===== src/rtl/calc_pkg.sv =====
// calc_pkg
// Shared definitions for the RPN calculator engine and its stack.
//   - OP_* : 3-bit command opcodes carried on cmd_op_i
//   - state_e : engine FSM state encoding
//   - clog2 : elaboration-time ceiling log2, used to size counters and ports
package calc_pkg;

    localparam logic [2:0] OP_ADD    = 3'b000;
    localparam logic [2:0] OP_SUB    = 3'b001;
    localparam logic [2:0] OP_MUL    = 3'b010;
    localparam logic [2:0] OP_SWAP   = 3'b011;
    localparam logic [2:0] OP_DUP    = 3'b100;
    localparam logic [2:0] OP_POP    = 3'b101;
    localparam logic [2:0] OP_PUSH   = 3'b110;
    localparam logic [2:0] OP_APPEND = 3'b111;

    typedef enum logic [1:0] {
        StIdle = 2'd0,
        StExec = 2'd1,
        StMul  = 2'd2
    } state_e;

    // Smallest r with 2**r >= value (0 for value <= 1).
    function automatic int unsigned clog2(input int unsigned value);
        int unsigned result;
        result = 0;
        for (int unsigned i = 0; i < 32; i++) begin
            if ((64'd1 << i) < 64'(value)) begin
                result = i + 1;
            end
        end
        return result;
    endfunction

endpackage


===== src/rtl/calc_stack.sv =====
// calc_stack
// Register-array LIFO with an occupancy counter. The caller guarantees that
// at most one action is asserted per cycle and that it is legal for the
// current occupancy (no push when full, no pop when empty, etc.).
// Ports:
//   clk_i, reset_i        clock, asynchronous active-high reset (clears size)
//   push_i                write wdata_i above TOS, size + 1
//   pop_i                 discard TOS, size - 1
//   replace_top_i         overwrite TOS with wdata_i
//   replace_two_i         pop two, push wdata_i (size - 1)
//   swap_i                exchange TOS and NOS
//   wdata_i               write data for push / replace actions
//   tos_o, nos_o          top and next-on-stack, 0 when not present
//   size_o                number of valid entries
module calc_stack
    import calc_pkg::*;
#(
    parameter int unsigned WIDTH = 32,
    parameter int unsigned DEPTH = 16
) (
    input  logic                       clk_i,
    input  logic                       reset_i,
    input  logic                       push_i,
    input  logic                       pop_i,
    input  logic                       replace_top_i,
    input  logic                       replace_two_i,
    input  logic                       swap_i,
    input  logic [WIDTH-1:0]           wdata_i,
    output logic [WIDTH-1:0]           tos_o,
    output logic [WIDTH-1:0]           nos_o,
    output logic [clog2(DEPTH+1)-1:0]  size_o
);

    localparam int unsigned SW = clog2(DEPTH + 1);
    localparam int unsigned IW = clog2(DEPTH);

    logic [WIDTH-1:0] mem_q [DEPTH];
    logic [SW-1:0]    size_q, size_d;
    logic [IW-1:0]    idx_push, idx_top, idx_nos;

    assign idx_push = IW'(size_q);
    assign idx_top  = IW'(size_q - SW'(1));
    assign idx_nos  = IW'(size_q - SW'(2));

    assign tos_o  = (size_q >= SW'(1)) ? mem_q[idx_top] : '0;
    assign nos_o  = (size_q >= SW'(2)) ? mem_q[idx_nos] : '0;
    assign size_o = size_q;

    always_comb begin
        size_d = size_q;
        if (push_i) begin
            size_d = size_q + SW'(1);
        end else if (pop_i || replace_two_i) begin
            size_d = size_q - SW'(1);
        end
    end

    always_ff @(posedge clk_i or posedge reset_i) begin
        if (reset_i) begin
            size_q <= '0;
        end else begin
            size_q <= size_d;
        end
    end

    // Entry contents need no reset: anything at or above size_q is never read.
    always_ff @(posedge clk_i) begin
        if (push_i) begin
            mem_q[idx_push] <= wdata_i;
        end else if (replace_top_i) begin
            mem_q[idx_top] <= wdata_i;
        end else if (replace_two_i) begin
            mem_q[idx_nos] <= wdata_i;
        end else if (swap_i) begin
            mem_q[idx_top] <= mem_q[idx_nos];
            mem_q[idx_nos] <= mem_q[idx_top];
        end
    end

endmodule


===== src/rtl/rpn_engine.sv =====
// rpn_engine
// Command-driven RPN stack calculator: FSM, ALU and shift-add multiplier in
// front of a calc_stack instance.
// Ports:
//   clk_i, reset_i   clock, asynchronous active-high reset
//   cmd_valid_i      command present; accepted when cmd_ready_o is also high
//   cmd_ready_o      engine idle and able to take a command
//   cmd_op_i         opcode (see calc_pkg OP_*)
//   operand_i        switch value for PUSH / APPEND
//   err_clr_i        clears the sticky error flag
//   top_o            top of stack (0 when empty)
//   size_o           number of entries
//   empty_o, full_o  occupancy flags
//   error_o          sticky fault flag
module rpn_engine
    import calc_pkg::*;
#(
    parameter int unsigned WIDTH   = 32,
    parameter int unsigned DEPTH   = 16,
    parameter int unsigned IN_BITS = 8
) (
    input  logic                       clk_i,
    input  logic                       reset_i,
    input  logic                       cmd_valid_i,
    output logic                       cmd_ready_o,
    input  logic [2:0]                 cmd_op_i,
    input  logic [IN_BITS-1:0]         operand_i,
    input  logic                       err_clr_i,
    output logic [WIDTH-1:0]           top_o,
    output logic [clog2(DEPTH+1)-1:0]  size_o,
    output logic                       empty_o,
    output logic                       full_o,
    output logic                       error_o
);

    localparam int unsigned SW = clog2(DEPTH + 1);
    localparam int unsigned CW = clog2(WIDTH + 1);

    state_e               state_q, state_d;
    logic [2:0]           op_q, op_d;
    logic [IN_BITS-1:0]   operand_q, operand_d;
    logic [WIDTH-1:0]     acc_q, acc_d;
    logic [WIDTH-1:0]     mcand_q, mcand_d;
    logic [WIDTH-1:0]     mplier_q, mplier_d;
    logic [CW-1:0]        cnt_q, cnt_d;
    logic                 error_q, error_d;

    logic                 st_push, st_pop, st_rtop, st_rtwo, st_swap;
    logic [WIDTH-1:0]     st_wdata;
    logic [WIDTH-1:0]     tos, nos;
    logic [SW-1:0]        size;
    logic                 is_empty, is_full, two_ok;
    logic                 fault;
    logic [WIDTH-1:0]     operand_ext;

    calc_stack #(
        .WIDTH (WIDTH),
        .DEPTH (DEPTH)
    ) u_stack (
        .clk_i         (clk_i),
        .reset_i       (reset_i),
        .push_i        (st_push),
        .pop_i         (st_pop),
        .replace_top_i (st_rtop),
        .replace_two_i (st_rtwo),
        .swap_i        (st_swap),
        .wdata_i       (st_wdata),
        .tos_o         (tos),
        .nos_o         (nos),
        .size_o        (size)
    );

    assign is_empty    = (size == '0);
    assign is_full     = (size == SW'(DEPTH));
    assign two_ok      = (size >= SW'(2));
    assign operand_ext = {{(WIDTH - IN_BITS){1'b0}}, operand_q};

    assign cmd_ready_o = (state_q == StIdle);
    assign top_o       = tos;
    assign size_o      = size;
    assign empty_o     = is_empty;
    assign full_o      = is_full;
    assign error_o     = error_q;

    always_comb begin
        state_d   = state_q;
        op_d      = op_q;
        operand_d = operand_q;
        acc_d     = acc_q;
        mcand_d   = mcand_q;
        mplier_d  = mplier_q;
        cnt_d     = cnt_q;
        error_d   = error_q;
        st_push   = 1'b0;
        st_pop    = 1'b0;
        st_rtop   = 1'b0;
        st_rtwo   = 1'b0;
        st_swap   = 1'b0;
        st_wdata  = '0;
        fault     = 1'b0;

        unique case (state_q)
            StIdle: begin
                if (cmd_valid_i) begin
                    op_d      = cmd_op_i;
                    operand_d = operand_i;
                    // Only a MUL with two operands runs the multiplier; a
                    // faulting MUL reports through EXEC like everything else.
                    if (cmd_op_i == OP_MUL && two_ok) begin
                        state_d  = StMul;
                        acc_d    = '0;
                        mcand_d  = nos;
                        mplier_d = tos;
                        cnt_d    = '0;
                    end else begin
                        state_d = StExec;
                    end
                end
            end

            StExec: begin
                state_d = StIdle;
                unique case (op_q)
                    OP_PUSH: begin
                        if (is_full) begin
                            fault = 1'b1;
                        end else begin
                            st_push  = 1'b1;
                            st_wdata = operand_ext;
                        end
                    end
                    OP_APPEND: begin
                        st_wdata = {tos[WIDTH-IN_BITS-1:0], operand_q};
                        if (is_empty) begin
                            st_push  = 1'b1;
                            st_wdata = operand_ext;
                        end else begin
                            st_rtop = 1'b1;
                        end
                    end
                    OP_POP: begin
                        if (is_empty) begin
                            fault = 1'b1;
                        end else begin
                            st_pop = 1'b1;
                        end
                    end
                    OP_DUP: begin
                        if (is_full) begin
                            fault = 1'b1;
                        end else begin
                            st_push  = 1'b1;
                            st_wdata = tos;
                        end
                    end
                    OP_SWAP: begin
                        if (!two_ok) begin
                            fault = 1'b1;
                        end else begin
                            st_swap = 1'b1;
                        end
                    end
                    OP_ADD, OP_SUB: begin
                        if (!two_ok) begin
                            fault = 1'b1;
                        end else begin
                            st_rtwo  = 1'b1;
                            st_wdata = (op_q == OP_ADD) ? (nos + tos) : (nos - tos);
                        end
                    end
                    OP_MUL: begin
                        // Reaching EXEC with MUL means the operand check failed.
                        fault = 1'b1;
                    end
                endcase
            end

            StMul: begin
                if (cnt_q == CW'(WIDTH)) begin
                    st_rtwo  = 1'b1;
                    st_wdata = acc_q;
                    state_d  = StIdle;
                end else begin
                    if (mplier_q[0]) begin
                        acc_d = acc_q + mcand_q;
                    end
                    mcand_d  = mcand_q << 1;
                    mplier_d = mplier_q >> 1;
                    cnt_d    = cnt_q + CW'(1);
                end
            end

            default: begin
                state_d = StIdle;
            end
        endcase

        // A fault on the same edge as a clear must leave the flag set.
        if (err_clr_i) begin
            error_d = 1'b0;
        end
        if (fault) begin
            error_d = 1'b1;
        end
    end

    always_ff @(posedge clk_i or posedge reset_i) begin
        if (reset_i) begin
            state_q   <= StIdle;
            op_q      <= OP_ADD;
            operand_q <= '0;
            acc_q     <= '0;
            mcand_q   <= '0;
            mplier_q  <= '0;
            cnt_q     <= '0;
            error_q   <= 1'b0;
        end else begin
            state_q   <= state_d;
            op_q      <= op_d;
            operand_q <= operand_d;
            acc_q     <= acc_d;
            mcand_q   <= mcand_d;
            mplier_q  <= mplier_d;
            cnt_q     <= cnt_d;
            error_q   <= error_d;
        end
    end

endmodule

===== config.mk =====
export PLATFORM = asap7
export DESIGN_NAME = rpn_engine
export DESIGN_NICKNAME = d
export VERILOG_FILES = /design/src/rtl/calc_pkg.sv /design/src/rtl/calc_stack.sv /design/src/rtl/rpn_engine.sv
export SDC_FILE = /design/constraint.sdc
export NUM_CORES = 2
export LEC_CHECK = 0
export BUFFER_PORTS_ARGS = -buffer_cell BUFx3_ASAP7_75t_R
export CAP_MARGIN = 20
export CELL_PAD_IN_SITES_DETAIL_PLACEMENT = 0
export CELL_PAD_IN_SITES_GLOBAL_PLACEMENT = 1
export CORE_MARGIN = 1
export CORE_UTILIZATION = 56
export CORNER = TC
export DETAILED_ROUTE_END_ITERATION = 7
export GPL_ROUTABILITY_DRIVEN = 0
export PLACE_DENSITY_LB_ADDON = 0.1
export SLEW_MARGIN = 10
export SYNTH_ARGS = -nofsm -noshare
export SYNTH_HDL_FRONTEND = slang
export SYNTH_SLANG_ARGS = --single-unit

===== constraint.sdc =====
# times in ps, capacitances in fF
create_clock -name clk_i -period 2520 [get_ports clk_i]
set_clock_uncertainty 5 [all_clocks]
set_input_delay 504 -clock clk_i [delete_from_list [all_inputs] [get_ports clk_i]]
set_output_delay 504 -clock clk_i [all_outputs]
set_load 1 [all_outputs]

# After elaboration in Yosys (flattened, before gate mapping)

Memories as Yosys holds them, arrays and structs flattened.
Cells that the tools add are included.

Add/sub/neg operators: 7
$lt $le $gt $ge: 2
Equal/unequal tests: 17
Muxes and demuxes: 73
Bitwise gates (word level): 2
Reductions and logical operators: 16

Operators with widths:

| operator                                                          | number |
|---|---|
| 2-to-1 mux 32 bit                                                 | 20 |
| case mux 32 bit (2 select lines)                                  | 4 |
| case mux 32 bit (4 select lines)                                  | 1 |
| adder 32 bit                                                      | 2 |
| 2-to-1 mux 1 bit                                                  | 33 |
| OR reduction 32 bit                                               | 1 |
| subtractor 32 bit                                                 | 1 |
| 2-to-1 mux 6 bit                                                  | 3 |
| == test 3 bit, second input constant                              | 4 |
| case mux 6 bit (2 select lines)                                   | 1 |
| 2-to-1 mux 5 bit                                                  | 2 |
| == test 3 x 2 -> 1 bit, second input constant                     | 3 |
| 2-to-1 mux 8 bit                                                  | 1 |
| != test 2 bit, second input constant                              | 4 |
| adder 6 x 1 -> 6 bit, second input constant                       | 1 |
| == test 6 bit, second input constant                              | 1 |
| 2-to-1 mux 2 bit                                                  | 3 |
| nonzero test 2 bit                                                | 3 |
| adder 5 x 1 -> 5 bit, second input constant                       | 1 |
| == test 5 bit, second input constant                              | 1 |
| greater-or-equal comparator 5 x 1 -> 1 bit, second input constant | 1 |
| greater-or-equal comparator 5 x 2 -> 1 bit, second input constant | 1 |
| logical NOT 5 bit                                                 | 1 |
| AND reduction 5 bit                                               | 1 |
| 19 further kinds                                                  | 23 |

Register bits: 121
Memory bits (writable): 512
Input bits: 15
Output and inout bits: 41
Word-level logic and storage cells: 127
Memories kept: 1

Memory list:

| name          | words | bits a word | read ports | clocked after Yosys merged registers in | write ports | line             | RTL |
|---|---|---|---|---|---|---|---|
| u_stack.mem_q | 16    | 32          | 2          | 0                                       | 2           | calc_stack.sv:37 | `logic [WIDTH-1:0] mem_q [DEPTH];` |

# Logic depth before layout (Yosys ltp)

Depth after elaboration: 12
Depth in mapped cells: 32
Mapped depth without buffers: 19

# Hierarchy

Synthesis repeated with hierarchy kept, for this count alone.

Cell total of the unflattened synthesis: 5,517
Area, all modules: 690.203 um2

Modules (own cells, without submodules):

| module     | instances | cells each | area each (um2) | seq. area each (um2) |
|---|---|---|---|---|
| calc_stack | 1         | 4,101      | 509.265         | 151.195 |
| rpn_engine | 1         | 1,416      | 180.938         | 43.973 |

# Worst setup path after synthesis

OpenSTA, ideal clock, no wires.

Path kind: flip-flop to flip-flop
Start point: register u_stack.size_q[1], in the netlist u_stack.size_o[1]
End point: memory u_stack.mem_q[5][23]
Setup time: 21.6 ps
Data arrival time: 1,019.5 ps
Data required time: 2,493.4 ps
Path slack: 1,473.9 ps
Stages on the path, launching flop included: 31
Buffers on the path: 13
Clock period less this slack: 1,046.1 ps
Path through: DFFASRHQNx1 > BUFx6f > BUFx3 > BUFx3 > BUFx2 > BUFx2 > BUFx3 > BUFx2 > BUFx3 > BUFx2 > BUFx2 > BUFx2 > OA211x2 > AOI21x1 > AO21x1 > AO222x2 > OR3x1 > FAx1 > FAx1 > AO221x1 > AO211x2 > AND3x1 > OA211x2 > OR4x1 > AO21x2 > NAND2x1 > XNOR2x2 > OA222x2 > BUFx2 > BUFx6f > AOI22x1

RTL lines:

| item                   | line             | RTL |
|---|---|---|
| start, declared        | calc_stack.sv:38 | `logic [SW-1:0] size_q, size_d;` |
| start signal, assigned | calc_stack.sv:62 | `size_q <= size_d;` |
| end, declared          | calc_stack.sv:37 |  |

# Final worst setup path

Start point: register u_stack.size_q[1], in the netlist u_stack.size_o[1]
End point: output top_o[27]

Word-level cells in the longest chain between the ends: 3
Elaborated cells between the ends (all ways): 4
Those cells by class: add/sub: 1; order compare: 1; mux: 1; memory: 1

RTL lines:

| item                      | line             | RTL |
|---|---|---|
| subtractor 5 x 1 -> 5 bit | calc_stack.sv:42 | `assign idx_top = IW'(size_q - SW'(1));` |
| memory read (16 x 32 bit) | -                |  |
| 2-to-1 mux 32 bit *       | calc_stack.sv:45 | `assign tos_o = (size_q >= SW'(1)) ? mem_q[idx_top] : '0;` |
| end, declared             | rpn_engine.sv:29 | `output logic [WIDTH-1:0] top_o,` |

Every way passes the cells marked *; elsewhere a longest branch is shown, timed or not.

==> key figures <==
Critical path
  – Reg2reg end: u_stack.mem_q[3][30]
  – Required @ worst endpoint: 2011 ps
  – Path type of the worst setup path: reg2out
  – Logic depth of the worst register-to-register path: 19
  – Nature of the critical path endpoint: output port
  – Kind of start point of the critical path: flip-flop
  – Highest fanout seen on the critical path: 130
  – R2r setup slk: 1315 ps
  – Data arrival time of the worst path: 756 ps
  – Worst R2R Start: u_stack.size_o[1]

Route
  – Residual DRC: 0
  – Post-DR vias/cell: 10.5
  – Vias: 56800
  – Antenna-violating nets left: 0
  – Total iterations of the first detailed-routing run: 6
  – Wirelength, routed: 23400 um
  – Final routed wire length divided by cell count: 4.32 um
  – DRT iter0 DRCs: 2089

Global route
  – Wire length of the first global-routing pass: 31600 um
  – Total congestion overflow: 0
  – Vias in the first global route: 45200
  – Maximum number of pins on one net before global-route repair: 183
  – Gr usage total: 0.203

Clock tree
  – Root buffer selected by CTS: BUFx8_ASAP7_75t_R
  – Clock transition at the registers of the reported paths: 20 ps
  – Clock buffers created by TritonCTS: 39
  – CTS tree: built
  – Maximum root-to-sink buffer count: 3
  – Gates resized, CTS repair: 0
  – Post-CTS Repair Setup Buffers: 0
  – CTS H-Tree Depth: 2
  – Clock sink total: 633
  – Clk Latency, worst-skew pair: 107 ps
  – Hold buffers post-CTS: 0

Timing
  – Sum of negative setup slack: 0 ps
  – Total of endpoints with negative setup slack in the final report: 0
  – Crit path time final: 1265 ps
  – RSZ-0062 raised after global routing: false
  – Number of hold violations in the final report: 0
  – Share of the cycle needed by the critical path after routing: 0.502
  – Highest clock rate: 0.791 GHz
  – Headroom to the max-slew limit: -0.357
  – Number of slew-limit violations in the final report: 129
  – Tightest Pin Transition: 434 ps

Hold path
  – Hold WC Path Type: reg2reg
  – Worst Hold Launch: u_stack.mem_q[3][12]
  – Number of instances on the worst hold path: 1
  – Worst hold path endpoint: u_stack.mem_q[3][12]

Yosys
  – Average instance area after synthesis: 0.125 um2
  – Predominant post-synthesis flop cell: DFFHQNx1_ASAP7_75t_R
  – Synth warnings: 1
  – Synth area leader: DFFHQNx1_ASAP7_75t_R
  – Fraction of registers with async set or reset after synthesis: 0.191
  – Register area share after synthesis: 0.294
  – Top-area cell type share of the netlist area: 0.225
  – FF+latch count, synth: 633
  – Ranking of synthesized cells by area: DFFHQNx1_ASAP7_75t_R (22%), AO221x1_ASAP7_75t_R (10%), OA211x2_ASAP7_75t_R (8.7%), DFFASRHQNx1_ASAP7_75t_R (6.9%), NAND2x1_ASAP7_75t_R (6.4%)
  – Netlist cell types: 53
  – Synthesized cell area: 664 um2
  – Synthesized netlist cell count: 5305

Flow run
  – Max_cap viols: 0

Final layout
  – Number of antenna diodes: 0
  – Share of layout cells above drive strength 1: 0.326
  – Growth of design area from synthesis to finish: 0.536%
  – NumNets Final: 5092

Floorplan
  – Width of the chip: 36.4 um
  – Standard-cell rows: 127
  – Boundary pin count: 56
  – Overall die height: 36.4 um
  – Initial cell density of the core: 0.563
  – Floorplan Core Area: 1180 um2
  – Total die area: 1330 um2

Placement
  – Final HPWL from detailed placement: 14200 um
  – Buffers on Ports: 55

Run status
  – Run status: complete, but fails checks
  – Violated checks: slew limit
metal layers:
layer / track usage / part of all wire / vias to the layer above / wire [um]
M7: 0 / 0 / - / 0
M6: 0.00240 / 0.0027 / 0 / 64
M5: 0.0404 / 0.033 / 54 / 763
M4: 0.101 / 0.19 / 616 / 4360
M3: 0.404 / 0.47 / 5982 / 11000
M2: 0.447 / 0.31 / 31400 / 7250
M1: - / - / 18800 / -
Yosys cell counts, drive strengths merged, types with 11 or more instances:
| cell | number |
|---|---|
| BUF | 529 |
| DFFHQN | 512 |
| OA211 | 493 |
| NAND2 | 486 |
| INV | 458 |
| AO221 | 455 |
| AND2 | 430 |
| AO21 | 294 |
| NOR2 | 230 |
| OR3 | 186 |
| OA21 | 151 |
| DFFASRHQN | 121 |
| AND3 | 97 |
| AOI21 | 97 |
| OR2 | 95 |
| XNOR2 | 83 |
| AO32 | 71 |
| AOI22 | 59 |
| AOI211 | 54 |
| AO222 | 53 |
| OR4 | 48 |
| OAI21 | 47 |
| XOR2 | 44 |
| MAJ | 37 |
| AND4 | 27 |
| AO22 | 23 |
| NOR3 | 16 |
| NAND3 | 13 |
| OA31 | 13 |
| OA33 | 13 |
| AO211 | 11 |
state kept, by name (all words and copies together) (netlist names), 3 cells and up:
signal / flops
op_q: 3
acc_q: 32
mplier_q: 32
cnt_q: 6
operand_q: 8
u_stack.size_o: 5
u_stack.mem_q: 512
mcand_q: 32
cells in the final DEF (no fill, tap or decap), types with 10 or more instances in the layout:
cell type	count
AND2x2_ASAP7_75t_R	430
INVx1_ASAP7_75t_R	452
AO222x2_ASAP7_75t_R	53
AO21x1_ASAP7_75t_R	293
AO221x1_ASAP7_75t_R	455
NOR3x1_ASAP7_75t_R	16
DFFHQNx1_ASAP7_75t_R	512
AO211x2_ASAP7_75t_R	11
OAI21x1_ASAP7_75t_R	47
XOR2x2_ASAP7_75t_R	44
BUFx10_ASAP7_75t_R	10
OA21x2_ASAP7_75t_R	151
AOI211x1_ASAP7_75t_R	54
OR2x2_ASAP7_75t_R	95
OA31x2_ASAP7_75t_R	13
DFFASRHQNx1_ASAP7_75t_R	121
NOR2x1_ASAP7_75t_R	230
BUFx3_ASAP7_75t_R	125
AO32x1_ASAP7_75t_R	71
MAJx2_ASAP7_75t_R	37
BUFx16f_ASAP7_75t_R	34
NAND3x1_ASAP7_75t_R	13
AO22x1_ASAP7_75t_R	23
AND3x1_ASAP7_75t_R	97
TIEHIx1_ASAP7_75t_R	121
OA33x2_ASAP7_75t_R	13
OR3x1_ASAP7_75t_R	185
AOI21x1_ASAP7_75t_R	97
XNOR2x2_ASAP7_75t_R	80
AND4x1_ASAP7_75t_R	27
OR5x1_ASAP7_75t_R	10
NAND2x1_ASAP7_75t_R	485
OR4x1_ASAP7_75t_R	47
AOI22x1_ASAP7_75t_R	59
OA211x2_ASAP7_75t_R	493
critical path, cell delays in order (launching register included):
cell                     delay [ps]
DFFASRHQNx1_ASAP7_75t_R          64
BUFx3_ASAP7_75t_R                55
BUFx10_ASAP7_75t_R               62
BUFx6f_ASAP7_75t_R               98
NAND2x1_ASAP7_75t_R              21
OA211x2_ASAP7_75t_R              43
OR3x1_ASAP7_75t_R                32
AND3x1_ASAP7_75t_R               23
AOI21x1_ASAP7_75t_R              35
INVx1_ASAP7_75t_R                43
BUFx3_ASAP7_75t_R                31
per-stage QoR:
stage,utilization,instance area [um2],worst slack [ps],hold slack (ps),cells
final,0.566,668,1255,47.3,5423
after global routing,0.566,668,1270,48.0,5423
after CTS,0.565,667,1316,46.8,5421
after detailed placement,0.551,650,1365,46.7,5349
after global placement,0.551,650,1375,46.1,5349
after floorplan,-,669,1474,44.7,5425
how the worst max path moves through the flow:
| stage | startpoint | end | slack [ps] | cells after the start |
|---|---|---|---|---|
| CTS | u_stack.size_o[1] | top_o[17] | 1316 | 10 |
| floorplan | u_stack.size_o[1] | u_stack.mem_q[5][23] | 1474 | 30 |
| global placement | u_stack.size_o[1] | u_stack.mem_q[3][27] | 1375 | 19 |
| finish | u_stack.size_o[1] | top_o[27] | 1255 | 10 |
| detailed placement | u_stack.size_o[1] | u_stack.mem_q[3][27] | 1365 | 19 |
| global route | u_stack.size_o[1] | top_o[27] | 1270 | 10 |
cell families after synthesis:
family	count (synthesis)	synth area share
DFF	633	0.294
and+or+nand+nor	1645	0.222
AOI/OAI and AO/OA	1872	0.353
other	1	0.0000659
adders and majority gates	40	0.00823
xor gates and xnor gates	127	0.0307
buffers and inverters	987	0.0917
area by class of cell:
type | instances | area (um2)
Timing Repair Buffer | 137 | 13.4
Sequential cell | 633 | 195
Clock inverter | 18 | 2.17
Inverter | 458 | 20.2
Tie cell | 121 | 5.29
Fill cell | 6373 | 512
Tap cell | 318 | 9.27
Multi-Input combinational cell | 3684 | 408
Clock buffer | 54 | 14.1
Power is left out: the tool's default activity adds up to more than one toggle a clock period on the data nets, which glitch-free logic cannot reach.
